**src/rtl/fifo_pkg.sv**
```systemverilog
// fifo_pkg: shared constants for the RAM-backed FIFO controller
// with a prefetching output queue.
package fifo_pkg;

   localparam int RD_LATENCY     = 3;
   localparam int OUTQ_DEPTH     = 4;
   localparam int DEF_DATA_WIDTH = 8;
   localparam int DEF_MEM_DEPTH  = 16;

   // count spans RAM words plus every word past the RAM (0..MEM_DEPTH+4)
   function automatic int cnt_width(input int mem_depth);
      return $clog2(mem_depth + OUTQ_DEPTH + 1);
   endfunction

endpackage

```
**src/rtl/fifo_outq.sv**
```systemverilog
// fifo_outq: small circular output queue; head word drives the
// consumer side, push and pop may happen in the same cycle.
module fifo_outq
   import fifo_pkg::*;
#(
   parameter int DATA_WIDTH = DEF_DATA_WIDTH,
   parameter int DEPTH      = OUTQ_DEPTH,
   localparam int PW        = $clog2(DEPTH),
   localparam int LW        = $clog2(DEPTH + 1)
) (
   input  logic                  clk,
   input  logic                  rst,
   input  logic                  i_push,
   input  logic [DATA_WIDTH-1:0] i_data,
   input  logic                  i_pop,
   output logic                  o_valid,
   output logic [DATA_WIDTH-1:0] o_data,
   output logic [LW-1:0]         o_level
);

   logic [DATA_WIDTH-1:0] r_mem [DEPTH];
   logic [PW-1:0]         r_head;
   logic [PW-1:0]         r_tail;
   logic [LW-1:0]         r_level;
   logic                  w_pop;
   logic                  w_push;
   logic                  w_full;

   assign w_full  = (r_level == LW'(DEPTH));
   assign w_pop   = i_pop && (r_level != '0);
   assign w_push  = i_push && (!w_full || w_pop);
   assign o_valid = (r_level != '0);
   assign o_data  = r_mem[r_head];
   assign o_level = r_level;

   always_ff @(posedge clk) begin
      if (!rst) begin
         r_head  <= '0;
         r_tail  <= '0;
         r_level <= '0;
      end else begin
         if (w_push) r_tail <= r_tail + PW'(1);
         if (w_pop)  r_head <= r_head + PW'(1);
         r_level <= r_level + LW'(w_push) - LW'(w_pop);
      end
   end

   always_ff @(posedge clk) begin
      if (w_push) r_mem[r_tail] <= i_data;
   end

endmodule

```
**src/rtl/fifo_ctrl.sv**
```systemverilog
// fifo_ctrl: FIFO controller over an external dual-port RAM with a
// fixed read latency, prefetching into a small output queue.
module fifo_ctrl
   import fifo_pkg::*;
#(
   parameter int DATA_WIDTH  = DEF_DATA_WIDTH,
   parameter int MEM_DEPTH   = DEF_MEM_DEPTH,
   localparam int ADDR_WIDTH = $clog2(MEM_DEPTH),
   localparam int CNT_WIDTH  = cnt_width(MEM_DEPTH)
) (
   input  logic                  clk,
   input  logic                  rst,
   input  logic                  wr_en,
   input  logic [DATA_WIDTH-1:0] wr_data,
   output logic                  full,
   output logic                  wr_overflow,
   output logic                  rd_valid,
   input  logic                  rd_ready,
   output logic [DATA_WIDTH-1:0] rd_data,
   output logic [CNT_WIDTH-1:0]  count,
   output logic                  ram_wena,
   output logic [ADDR_WIDTH-1:0] ram_addra,
   output logic [DATA_WIDTH-1:0] ram_dina,
   output logic                  ram_renb,
   output logic [ADDR_WIDTH-1:0] ram_addrb,
   input  logic [DATA_WIDTH-1:0] ram_doutb,
   input  logic                  ram_dvalb
);

   localparam int LVL_W = ADDR_WIDTH + 1;
   localparam int OQ_LW = $clog2(OUTQ_DEPTH + 1);
   localparam int CR_W  = OQ_LW + 1;
   localparam int FL_W  = $clog2(RD_LATENCY + 1);

   logic [ADDR_WIDTH-1:0] r_wptr;
   logic [ADDR_WIDTH-1:0] r_rptr;
   logic [LVL_W-1:0]      r_level;
   logic [1:0]            r_infl;
   logic [FL_W-1:0]       r_flush;
   logic [OQ_LW-1:0]      w_oq_lvl;
   logic [CR_W-1:0]       w_credit;
   logic                  w_push;
   logic                  w_issue;
   logic                  w_pop;
   logic                  w_ret;

   assign full        = (r_level == LVL_W'(MEM_DEPTH));
   assign w_push      = rst && wr_en && !full;
   assign wr_overflow = rst && wr_en && full;
   assign w_pop       = rd_valid && rd_ready;

   // words already committed past the RAM, after this cycle's pop
   assign w_credit = CR_W'(r_infl) + CR_W'(w_oq_lvl) - CR_W'(w_pop);
   assign w_issue  = rst && (r_level != '0)
                   && (w_credit < CR_W'(OUTQ_DEPTH));
   assign w_ret    = ram_dvalb && (r_flush == '0);

   assign ram_wena  = w_push;
   assign ram_addra = r_wptr;
   assign ram_dina  = wr_data;
   assign ram_renb  = w_issue;
   assign ram_addrb = r_rptr;

   assign count = CNT_WIDTH'(r_level) + CNT_WIDTH'(r_infl)
                + CNT_WIDTH'(w_oq_lvl);

   always_ff @(posedge clk) begin
      if (!rst) begin
         r_wptr  <= '0;
         r_rptr  <= '0;
         r_level <= '0;
         r_infl  <= '0;
         r_flush <= FL_W'(RD_LATENCY);
      end else begin
         if (w_push)  r_wptr <= r_wptr + ADDR_WIDTH'(1);
         if (w_issue) r_rptr <= r_rptr + ADDR_WIDTH'(1);
         r_level <= r_level + LVL_W'(w_push) - LVL_W'(w_issue);
         r_infl  <= r_infl + 2'(w_issue) - 2'(w_ret);
         // returns from reads issued before reset land in this window
         if (r_flush != '0) r_flush <= r_flush - FL_W'(1);
      end
   end

   fifo_outq #(
      .DATA_WIDTH (DATA_WIDTH),
      .DEPTH      (OUTQ_DEPTH)
   ) u_outq (
      .clk     (clk),
      .rst     (rst),
      .i_push  (w_ret),
      .i_data  (ram_doutb),
      .i_pop   (w_pop),
      .o_valid (rd_valid),
      .o_data  (rd_data),
      .o_level (w_oq_lvl)
   );

endmodule
```
**config.mk**
```make
export PLATFORM = ihp-sg13g2
export DESIGN_NAME = fifo_ctrl
export DESIGN_NICKNAME = d
export VERILOG_FILES = /design/src/rtl/fifo_pkg.sv /design/src/rtl/fifo_outq.sv /design/src/rtl/fifo_ctrl.sv
export SDC_FILE = /design/constraint.sdc
export NUM_CORES = 1
export LEC_CHECK = 0
export BUFFER_PORTS_ARGS = -buffer_cell sg13g2_buf_2
export CORE_ASPECT_RATIO = 0.8
export CORE_MARGIN = 35
export CORE_UTILIZATION = 60
export CTS_CLUSTER_DIAMETER = 60
export CTS_CLUSTER_SIZE = 6
export DETAILED_ROUTE_END_ITERATION = 12
export PLACE_DENSITY = 0.85
export SYNTH_ARGS = -nofsm -noshare
export SYNTH_HDL_FRONTEND = slang
export SYNTH_SLANG_ARGS = --single-unit
```
**constraint.sdc**
```tcl
create_clock -name clk -period 3.5 [get_ports clk]
set_clock_uncertainty 0.1 [all_clocks]
set_input_delay 0.175 -clock clk [delete_from_list [all_inputs] [get_ports clk]]
set_output_delay 0.175 -clock clk [all_outputs]
set_load 0.02 [all_outputs]
```
### Word level (Yosys, flattened, before mapping)

Memories as Yosys holds them, arrays and structs flattened. A register that Yosys moved wholly into a read port is not among the register bits.
Cells that the tools add are included.

| word-level totals | value |
|---|---|
| flip-flop bits (word level) | 24 |
| memory bits (writable) | 32 |
| input bits | 21 |
| output and inout port bits | 34 |
| memories kept | 1 |

| operators by class | value |
|---|---|
| add/sub/neg operators | 15 |
| order comparisons | 1 |
| equal/unequal tests | 2 |
| multiplexer cells | 4 |
| reductions and logical operators | 16 |

Memories:

| name | depth | bits a word | read ports | clocked after memory_dff | write ports | line | source |
|---|---|---|---|---|---|---|---|
| u_outq.r_mem | 4 | 8 | 1 | 1 | 1 | fifo_outq.sv:21 | `logic [DATA_WIDTH-1:0] r_mem [DEPTH];` |

Operators by type and width:

| kind | number |
|---|---|
| 1-bit logical AND | 9 |
| 4-bit by 1-bit adder with 4-bit output (second input constant) | 2 |
| 5-bit by 1-bit adder with 5-bit output | 1 |
| 5-bit by 2-bit adder with 5-bit output | 1 |
| 5-bit by 3-bit adder with 5-bit output | 1 |
| 5-bit equality test (second input constant) | 1 |
| 5-bit nonzero test | 1 |
| 5-bit by 1-bit subtractor with 5-bit output | 1 |
| 2-bit by 1-bit adder with 2-bit output (second input constant) | 2 |
| 2-bit by 3-bit adder with 4-bit output | 1 |
| 4-bit by 3-bit < comparator with 1-bit output (second input constant) | 1 |
| 2-bit two-way mux | 2 |
| 4-bit by 1-bit subtractor with 4-bit output | 1 |
| 3-bit by 1-bit adder with 3-bit output | 1 |
| 3-bit equality test (second input constant) | 1 |
| 3-bit nonzero test | 1 |
| 3-bit by 1-bit subtractor with 3-bit output | 1 |
| 2-bit by 1-bit adder with 2-bit output | 1 |
| 1-bit logical NOT | 2 |
| 2-bit logical NOT | 1 |
| 1-bit two-way mux | 2 |
| 2-bit nonzero test | 1 |
| 2-bit by 1-bit subtractor with 2-bit output | 1 |
| 2-bit by 1-bit subtractor with 2-bit output (second input constant) | 1 |
| 1-bit logical OR | 1 |

### Longest topological paths before layout

Gate-level depths: netlist of run 1.

| logic depth | value |
|---|---|
| word-level depth | 7 |
| depth in mapped cells | 8 |
| depth with buffers taken out | 5 |

### Modules after synthesis

From an unflattened synthesis of run 1, not the netlist that was laid out.

| second synthesis, totals | value |
|---|---|
| cell total of the unflattened synthesis | 301 |
| area total of the unflattened synthesis | 5724.4 um^2 |

By module, submodules not included:

| module | instances | cells each | area each (um^2) | sequential area each (um^2) |
|---|---|---|---|---|
| fifo_outq | 1 | 133 | 3412.9 | 2008.5 |
| fifo_ctrl | 1 | 168 | 2311.5 | 832.8 |

### Worst setup path after synthesis of run 1

Ideal clock, no wire load.

| path | value |
|---|---|
| path kind | register to register |
| from | reg r_level[3] |
| to | reg r_level[2] |
| library setup time | 0.122 ns |
| arrival time | 1.079 ns |
| slack | 2.199 ns |
| cell stages (with the launch flop) | 9 |
| buffers on the path | 3 |
| clock period less this slack | 1.301 ns |
| cell sequence | dfrbpq_1 -> buf_8 -> or4_1 -> buf_2 -> o21ai_1 -> buf_4 -> or4_1 -> mux2_1 -> mux2_1 |

| between the ends | value |
|---|---|
| cells in the longest elaborated chain, start to end | 5 |
| elaborated cells between the ends (all ways) | 8 |

RTL lines:

| what | line | source |
|---|---|---|
| from (decl) | fifo_ctrl.sv:37 | `logic [LVL_W-1:0] r_level;` |
| from (signal assigned) | fifo_ctrl.sv:77 | `r_level <= r_level + LVL_W'(w_push) - LVL_W'(w_issue);` |
| 5-bit equality test | fifo_ctrl.sv:47 | `assign full = (r_level == LVL_W'(MEM_DEPTH));` |
| 1-bit logical NOT | fifo_ctrl.sv:48 | `assign w_push = rst && wr_en && !full;` |
| 1-bit logical AND | fifo_ctrl.sv:48 |  |
| 5-bit by 1-bit adder with 5-bit output | fifo_ctrl.sv:77 |  |
| 5-bit by 1-bit subtractor with 5-bit output (*) | fifo_ctrl.sv:77 |  |

Mark *: on every way between the ends. The rest lies on a longest branch, timed or not.
A chain may end at the register's enable or synchronous reset.

### Worst setup path after layout of run 1

| path | value |
|---|---|
| from | reg r_infl[0] |
| to | out ram_renb |

| between the ends | value |
|---|---|
| cells in the longest elaborated chain, start to end | 4 |

RTL lines:

| what | line | source |
|---|---|---|
| from (decl) | fifo_ctrl.sv:38 | `logic [1:0] r_infl;` |
| from (signal assigned) | fifo_ctrl.sv:78 | `r_infl <= r_infl + 2'(w_issue) - 2'(w_ret);` |
| 2-bit by 3-bit adder with 4-bit output | fifo_ctrl.sv:53 | `assign w_credit = CR_W'(r_infl) + CR_W'(w_oq_lvl) - CR_W'(w_pop);` |
| 4-bit by 1-bit subtractor with 4-bit output | fifo_ctrl.sv:53 |  |
| 4-bit by 3-bit < comparator with 1-bit output | fifo_ctrl.sv:55 | `&& (w_credit < CR_W'(OUTQ_DEPTH));` |
| 1-bit logical AND | fifo_ctrl.sv:55 |  |
| to (decl) | fifo_ctrl.sv:24 | `output logic ram_renb,` |

No other way between the ends.

==> summary.txt, run 1 <==
Detailed routing
  • Antenna Nets Post-Route: 0
  • Drt initial violations: 186
  • Final WL: 10,800 um
  • Wire length per cell: 25.06 um
  • Drt drc: 0
  • 1st-pass router iterations: 4
  • Vias per cell: 5.824
  • Vias post-DR: 2,510

Setup path
  • Worst path cell trace: buf_1, nor2b_2, a221oi_1, a221oi_1, buf_1, buf_1, nor2_1, buf_2
  • Slowest-stage cell, CP: a221oi_1
  • Worst setup EP type: primary output
  • Most common cell on crit path: buf_1
  • CP Max Fanout: 8
  • Crit path DAT: 2.04 ns
  • R2r worst-path depth: 8
  • Crit path kind: reg -> out
  • CP max stage delay: 0.50 ns
  • Req. time, crit path: 3.22 ns
  • Worst setup SP type: flip-flop
  • Crit path buf inv count: 4
  • CP Depth: 8
  • Crit path max-delay family: buffers and inverters

Clock network
  • Root Buffer: buf_4
  • H-tree levels: 4
  • Post-CTS Hold Fix Bufs: 9
  • Clock Path Buffers: 2
  • PostCTS Resize Cnt: 0
  • Clock transition at the registers of the reported paths: 0.03 ns
  • Total CTS buffers: 17
  • Setup bufs post-CTS: 0
  • Worst-Skew Late Latency: 0.33 ns
  • Clk sinks: 58
  • CTS tree: done

Timing
  • Slew margin rel.: 69.83%
  • RSZ-0062 raised after global routing: false
  • Setup_tns: 0 ns
  • Fin. Hold Viols: 0
  • Max-fanout violation count: 1
  • Slew @ Worst Pin: 0.7566 ns
  • Ratio of final minimum period to clock period: 66.13%
  • Minimum clock period: 2.315 ns
  • Slew Limit Fails: 0
  • Final setup fails: 0
  • F_max: 432.0 MHz

Final layout
  • Fin nets: 448
  • Fraction of layout cells with a size suffix above 1: 13.92%
  • Final Cell Area: 7094 um2
  • Antenna Cells: 0
  • Area grow syn2layout: 19.72%

Global routing
  • Largest net degree at the start of global routing: 17
  • Antenna violations before repair: 0
  • Total track usage: 5.031%
  • First-pass GRT wire length: 16,850 um
  • Vias in the first global route: 2,641
  • Remaining global-route overflow: 0

Power
  • Design Power: 0.001933 W
  • Max VDD drop: 0.003675 V
  • P_leak: 177.2 nW
  • P per Cell Area: 272.4 nW/um2

Min path
  • Tightest Hold Check Type: in -> reg
  • Hold-critical path depth: 5

Floorplanning
  • Starting Density: 64.27%
  • # rows: 22
  • I/O pin count: 55
  • Core area: 9221 um2
  • Die ar.: 28,780 um2
  • DIE WIDTH: 181.1 um
  • Tapcells: 0
  • Die height: 158.9 um

Synthesis
  • Largest area contributor in the netlist: dfrbpq_1
  • Synth area leaders: dfrbpq_1 (48%), mux2_1 (12%), mux4_1 (5.1%)
  • Post-Syn Area: 5926 um2
  • Mapped Cells: 316
  • #FFs+latches synth: 58
  • Largest family of logic cells by synthesized area: multiplexers
  • Syn Area/Cell: 18.75 um2
  • Mux contribution to synthesized area: 17.09%
  • XOR/XNOR share of the synthesized area: 3.919%
  • Synthesis warning total: 1
  • Post-synthesis sequential area ratio: 47.95%
  • Distinct cell type count after synthesis: 32
  • Simple-gate portion of the synthesized area: 16.90%
  • Compound-Gate Fraction of Synth Area: 7.960%
  • Share of the synthesized area in the top cell type: 47.95%

Placement
  • Gpl congestion: 0.4917
  • DP HPWL: 8264 um
  • I/O Buffers: 38
  • Area after DPL: 6523 um2

Flow run
  • Maxcap violations: 0

Run status
  • Failing checks: fanout limit
  • Outcome: finished, violations left
-- flip-flops by register name, indices dropped and copies added (netlist names), named ones only --
register and cells:
u_outq.r_mem 32, r_level 5, ram_addra 4, ram_addrb 4
u_outq.o_level 3, r_flush 2, r_infl 2, u_outq.r_head 2
u_outq.r_tail 2
-- cells in the final DEF, fill, tap and decap left out, types with 2 or more instances in the layout --
cell	count
a21o_1	6
a21oi_1	19
a221oi_1	2
a22oi_1	2
and2_1	8
buf_1	19
buf_2	38
buf_8	16
dfrbpq_1	58
dlygate4sd3_1	9
inv_1	17
mux2_1	39
mux4_1	8
nand2_1	19
nand3_1	11
nand3b_1	5
nand4_1	8
nor2_1	21
nor3_1	7
nor3_2	2
nor4_1	3
o21ai_1	19
or2_1	3
or3_1	8
or4_1	5
tiehi	58
xnor2_1	10
xor2_1	6
-- stage by stage --
step           cells  hold WS (ns)  setup WS [ns]  util, %
2_1_floorplan    373        0.1987          2.199        -
3_3_place_gp     399        0.1810          1.584    70.74
3_5_place_dp     399        0.1956          1.478    70.74
4_1_cts          431        0.1321          1.185    76.94
5_1_grt          431        0.1577         0.9742    76.94
6_report         431        0.1519          1.185    76.94
-- kinds of logic (layout without fill, tap and decap cells) --
family | count (synthesis) | in the layout
compound gates | 48 | 48
simple gates | 104 | 104
other cells | 1 | 58
mux | 47 | 47
flops | 58 | 58
xor+xnor | 16 | 16
buf+inv | 42 | 100
-- Yosys cell counts (all sizes together) --
library cell / instances
dfrbpq: 58
mux2: 39
buf: 31
nor2: 21
a21oi: 19
nand2: 19
o21ai: 19
inv: 11
nand3: 11
xnor2: 10
nor3: 9
and2: 8
mux4: 8
nand4: 8
or3: 8
a21o: 6
xor2: 6
nand3b: 5
or4: 5
nor4: 4
or2: 3
a221oi: 2
a22oi: 2
nand2b: 2
nor2b: 1
tiehi: 1
-- worst reg2reg max path: cells and delay by family (launching register included) --
kind	cells	stage delay, ns
buffers and inverters	3	0.61
AO/OA/AOI/OAI	2	0.58
AND/OR/NAND/NOR	2	0.27
flip-flops	1	0.21
multiplexers	1	0.17
-- where the power goes --
group | total, W | switching [W] | internal [W]
combinational | 0.000364 | 0.000190 | 0.000174
clock | 0.000539 | 0.000191 | 0.000349
sequential | 0.00103 | 0.0000410 | 0.000989
total | 0.00193 | 0.000422 | 0.00151
-- layout make-up --
type	count	area, um2
sequential	58	2841
multi-input combinational	215	2718
fill	381	2126
timing repair buffer	66	629.6
tie	58	420.9
clock buffer	17	391.9
inverter	11	59.88
clock inverter	6	32.66
-- per-layer routing --
| layer | wire length, um | up-vias | GRT usage [%] |
|---|---|---|---|
| Metal5 | 0 | - | 0 |
| Metal4 | 376 | 0 | 0.2668 |
| Metal3 | 4541 | 61 | 7.810 |
| Metal2 | 5883 | 1113 | 12.56 |
| Metal1 | - | 1336 | - |
-- worst paths after layout --
kind | slack, ns | end | startpoint
max | 1.19 | ram_renb | r_infl[0]
min | 0.15 | u_outq.o_level[2] | ram_dvalb
max reg2reg | 1.45 | ram_addrb[1] | r_infl[0]
min reg2reg | 0.20 | ram_addra[3] | ram_addra[3]
No activity file was read; power rests on OpenSTA's default activity.
==> run 2, diff against run 1 <==
Settings changed: CORE_UTILIZATION 60 to 52, PLACE_DENSITY 0.85 to 0.78.
Clock period 3.5 ns to 2.01 ns, I/O delays scaled along.
==> run 2 against run 1 <==
Effect of this change: critical endpoint unchanged; worst hold slack worse by 0.069 ns; the run still ends with fanout limit unresolved; largest cell class unchanged; die area is 8.9% higher; sequential power up 74%.
==> summary.txt, run 2 (synthesis gave the netlist of run 1 again) <==
Detailed routing
  • Drt initial violations: 109
  • Metal2 wire length: 5484 um
  • Vias per cell: 5.685
  • DR WL Metal4: 142 um
  • Final WL: 10,380 um
  • Wire length per cell: 23.86 um
  • Antenna Nets Post-Route: 0
  • 1st-pass router iterations: 4
  • Drt drc: 0
  • Vias post-DR: 2,473
  • Metal3 WL: 4749 um

Global routing
  • Remaining global-route overflow: 0
  • Total track usage: 4.543%
  • Antenna violations before repair: 0
  • Largest net degree at the start of global routing: 17
  • Vias in the first global route: 2,674
  • First-pass GRT wire length: 16,490 um

Floorplanning
  • Tapcells: 0
  • Core area: 10,800 um2
  • Die ar.: 31,330 um2
  • Die height: 165.5 um
  • I/O pin count: 55
  • # rows: 24
  • Starting Density: 54.87%
  • DIE WIDTH: 189.4 um

Placement
  • DP HPWL: 7880 um
  • Gpl congestion: 0.4807
  • Area after DPL: 6537 um2
  • Pre-CTS setup slack: 0.3450 ns
  • I/O Buffers: 38

Power
  • P_leak: 268.8 nW
  • Design Power: 0.003369 W
  • Max VDD drop: 0.007156 V
  • P per Cell Area: 472.9 nW/um2

Clock network
  • CTS tree: done
  • Worst-Skew Late Latency: 0.33 ns
  • Clk sinks: 58
  • Total CTS buffers: 17
  • Clock Path Buffers: 2
  • H-tree levels: 4
  • Clock transition at the registers of the reported paths: 0.03 ns
  • Root Buffer: buf_4

Final layout
  • FILL cells: 543
  • Antenna Cells: 0
  • Biggest register: u_outq.r_mem
  • Fraction of layout cells with a size suffix above 1: 14.02%
  • Final Cell Area: 7125 um2
  • Largest registers: u_outq.r_mem x32, r_level x5
  • Most frequent cells in the layout: dfrbpq_1 (58), tiehi (58), mux2_1 (39), buf_2 (39), buf_1 (22)
  • Largest register FFs: 32
  • Area grow syn2layout: 20.24%
  • Fin nets: 452

Setup path
  • Crit path DAT: 1.61 ns
  • Crit path kind: reg -> out
  • Req. time, crit path: 1.81 ns
  • CP Max Fanout: 8
  • Worst setup SP type: flip-flop
  • Worst setup EP type: primary output

Run status
  • Outcome: finished, violations left
  • Failing checks: fanout limit

Timing
  • Setup_tns: 0 ns
  • Slew margin rel.: 73.77%
  • F_max: 551.3 MHz
  • Max-fanout violation count: 1
  • Final setup fails: 0
  • RSZ-0062 raised after global routing: false
  • Fin. Hold Viols: 0
  • Setup ws final: 0.1962 ns
  • Minimum clock period: 1.814 ns
  • Slew Limit Fails: 0
  • Slew @ Worst Pin: 0.6576 ns
  • Ratio of final minimum period to clock period: 90.24%

Min path
  • Tightest Hold Check Type: in -> reg

Flow run
  • Maxcap violations: 0
[run 2: cell types whose count changed in the layout (fill, tap and decap cells not counted), sizes merged]
cell  delta
buf      +4
[run 2: metal layers]
| layer | up-vias | global-route usage, % | share of wire, % |
|---|---|---|---|
| Metal4 | 2 | 0.05673 | 1.4 |
| Metal1 | 1337 | - | - |
| Metal2 | 1095 | 10.91 | 53 |
| Metal5 | - | 0 | 0.039 |
| Metal3 | 39 | 7.597 | 46 |
[run 2: final cells by class]
type | instances | area (um2) | area share, %
flip-flops and latches | 58 | 2841 | 39.88
multi-input cells | 215 | 2718 | 38.15
repair buffers | 70 | 660.4 | 9.269
tie cells | 58 | 420.9 | 5.908
clock buffers | 17 | 391.9 | 5.500
inverters | 11 | 59.88 | 0.8403
clock inverters | 6 | 32.66 | 0.4584
[run 2: what timing repair did]
action | CTS | global route
resized for setup | 0 | 0
setup endpoints to repair | 0 | 1
hold buffers | 9 | 0
endpoints found under the hold margin | 34 | 0
setup buffers | 0 | 2
[run 2: report_power, final]
part	internal [W]	switching, W	total [W]
Clock	0.000606	0.000336	0.000943
Combinational	0.000302	0.000330	0.000632
Sequential	0.00172	0.0000727	0.00179
Total	0.00263	0.000739	0.00337
[run 2: metrics by stage]
stage               hold slack (ns)  std cells  utilization [%]
floorplan                    0.1297        373                -
global placement             0.1011        401            60.53
detailed placement           0.1011        401            60.53
CTS                         0.06415        433            65.83
global route                0.08954        435            65.98
finish                      0.08256        435            65.98
[run 2: critical path, stage by stage, from the launching register on]
cell,delay (ns)
dfrbpq_1,0.25
buf_1,0.18
or4_1,0.27
o21ai_1,0.21
buf_1,0.20
nor2_1,0.07
buf_2,0.11
[run 2: path summary, 6_finish.rpt]
check,from,end,slack [ns],depth (start not counted)
max,r_level[0],ram_renb,0.20,6
min,ram_dvalb,u_outq.o_level[2],0.08,5
max reg2reg,r_flush[1],u_outq.r_mem[3][6],0.44,3
min reg2reg,ram_addra[3],ram_addra[3],0.20,1
==> run 3, diff against run 2 <==
Settings changed: REMOVE_ABC_BUFFERS set to 1, SKIP_LAST_GASP set to 1.
==> run 3 against run 2 <==
Effect of this change: the run still ends with fanout limit unresolved; non-clock buffer count fell by 3; utilization fell by 0.22 points; worst setup slack improved by 0.034 ns; register-to-register slack got worse by 0.02 ns; highest routed layer is now Metal4; critical path depth rose by 1; die area did not move; largest cell class unchanged; via count rose by 2.5%; largest power group unchanged; power barely moved; cell area fell by 0.33%; worst hold slack got worse by 0.060 ns; wire length rose by 3.7%.
==> summary.txt, run 3 (synthesis gave the netlist of run 1 again) <==
Setup path
  • Crit path max-delay family: compound AO/OA/AOI/OAI gates
  • Worst setup EP type: primary output
  • Crit path kind: reg -> out
  • Req. time, crit path: 1.81 ns
  • Worst path cell trace: buf_1, a21o_1, a22oi_1, o21ai_1, o21ai_1, xnor2_1, buf_2
  • CP max stage delay: 0.27 ns
  • Crit path DAT: 1.58 ns
  • Most common cell on crit path: o21ai_1
  • R2R setup slack: 0.42 ns
  • Crit path buf inv count: 2
  • Slowest-stage cell, CP: dfrbpq_1
  • Worst setup SP type: flip-flop
  • CP Max Fanout: 8

Floorplanning
  • Tapcells: 0
  • I/O pin count: 55
  • DIE WIDTH: 189.4 um
  • Die height: 165.5 um
  • # rows: 24
  • Starting Density: 54.87%
  • Die ar.: 31,330 um2
  • Core area: 10,800 um2

Detailed routing
  • Vias post-DR: 2,534
  • 1st-pass router iterations: 4
  • Drt initial violations: 128
  • Drt drc: 0
  • Wire length per cell: 24.91 um
  • Final WL: 10,760 um
  • Vias per cell: 5.866
  • Antenna Nets Post-Route: 0

Timing
  • Max-fanout violation count: 1
  • Setup_tns: 0 ns
  • F_max: 561.9 MHz
  • Fin. Hold Viols: 0
  • Slew margin rel.: 72.78%
  • Ratio of final minimum period to clock period: 88.54%
  • Minimum clock period: 1.780 ns
  • RSZ-0062 raised after global routing: false
  • Final setup fails: 0
  • Setup ws final: 0.2303 ns
  • Slew Limit Fails: 0
  • Slew @ Worst Pin: 0.6824 ns

Power
  • Max VDD drop: 0.005498 V
  • Switch share: 22.05%
  • Clock power frac: 28.1%
  • Net Sw Power: 0.0007437 W
  • Sequential share of power: 53.3%
  • Combinational power share: 18.6%
  • Power Internal: 0.002628 W
  • P_leak: 269.1 nW
  • P per Cell Area: 474.8 nW/um2

Clock network
  • Clock Path Buffers: 2
  • Total CTS buffers: 17
  • Setup bufs post-CTS: 0
  • Clock transition at the registers of the reported paths: 0.03 ns
  • Root Buffer: buf_4
  • Clk sinks: 58
  • H-tree levels: 4
  • Worst-Skew Late Latency: 0.33 ns
  • CTS tree: done

Placement
  • DP HPWL: 8100 um
  • Pre-CTS setup slack: 0.4148 ns
  • I/O Buffers: 38
  • Gpl congestion: 0.4798

Run status
  • Outcome: finished, violations left
  • Failing checks: fanout limit

Global routing
  • Largest net degree at the start of global routing: 17
  • Total track usage: 4.732%
  • First-pass GRT wire length: 16,770 um
  • Remaining global-route overflow: 0
  • Antenna violations before repair: 0
  • Vias in the first global route: 2,599

Final layout
  • Area grow syn2layout: 19.84%
  • Biggest register: u_outq.r_mem
  • Most frequent cells in the layout: dfrbpq_1 (58), tiehi (58), mux2_1 (39), buf_2 (38), nor2_1 (21)
  • Largest registers: u_outq.r_mem x32, r_level x5
  • Fraction of layout cells with a size suffix above 1: 13.89%
  • FILL cells: 541
  • Fin nets: 449
  • Antenna Cells: 0
  • Largest register FFs: 32

Min path
  • Tightest Hold Check Type: in -> reg

Flow run
  • Maxcap violations: 0
==> run 3: cell count changes in the layout (fill, tap and decap cells not counted), sizes merged <==
cell / delta
buf: -3
==> run 3: path summary, 6_finish.rpt <==
kind / start / to / cells after the start
setup / recovery: r_level[0] / count[3] / 7
hold / removal: rd_ready / u_outq.o_level[2] / 4
setup reg to reg: r_flush[0] / u_outq.r_mem[3][7] / 3
hold reg to reg: ram_addra[3] / ram_addra[3] / 1
==> run 3: power groups by stage <==
stage	sequential (W)	combinational (W)	clock, W
floorplan	0.00182	0.000395	0
global placement	0.00180	0.000608	0
detailed placement	0.00181	0.000621	0
CTS	0.00180	0.000637	0.000959
global route	0.00181	0.000690	0.00101
finish	0.00180	0.000627	0.000946
==> run 3: per-layer routing <==
metal / vias to the layer above / wire, um / track usage (%)
Metal4: 0 / 214 / 0
Metal3: 61 / 4584 / 7.411
Metal1: 1338 / - / -
Metal2: 1135 / 5962 / 12.07
Metal5: - / 0 / 0
==> run 3: stage by stage <==
step | utilization (%) | instance area [um2] | std cells | total power (W) | hold WS, ns
floorplan | - | 6040 | 342 | 0.002215 | 0.06586
global placement | 60.47 | 6530 | 400 | 0.002411 | 0.1013
detailed placement | 60.47 | 6530 | 400 | 0.002432 | 0.1013
CTS | 65.76 | 7102 | 432 | 0.003394 | 0.01982
global route | 65.76 | 7102 | 432 | 0.003511 | 0.02765
finish | 65.76 | 7102 | 432 | 0.003372 | 0.02298
==> run 3: final cells by class <==
cell class / instances / area, um2 / area share, %
Sequential cell: 58 / 2841 / 40.01
Inverter: 11 / 59.88 / 0.8431
Clock buffer: 17 / 391.9 / 5.519
Timing Repair Buffer: 67 / 636.9 / 8.968
Tie cell: 58 / 420.9 / 5.927
Multi-Input combinational cell: 215 / 2718 / 38.27
Clock inverter: 6 / 32.66 / 0.4599
==> run 3: worst reg2reg max path, stage by stage (launching register included) <==
cell      delay [ns]
dfrbpq_1        0.22
nor3_2          0.25
nand4_1         0.64
mux2_1          0.26
==> run 3: repair_timing <==
action                    CTS  global route
gates resized for setup     0             0
hold buffers                9             0
hold endpoints to repair   33             0
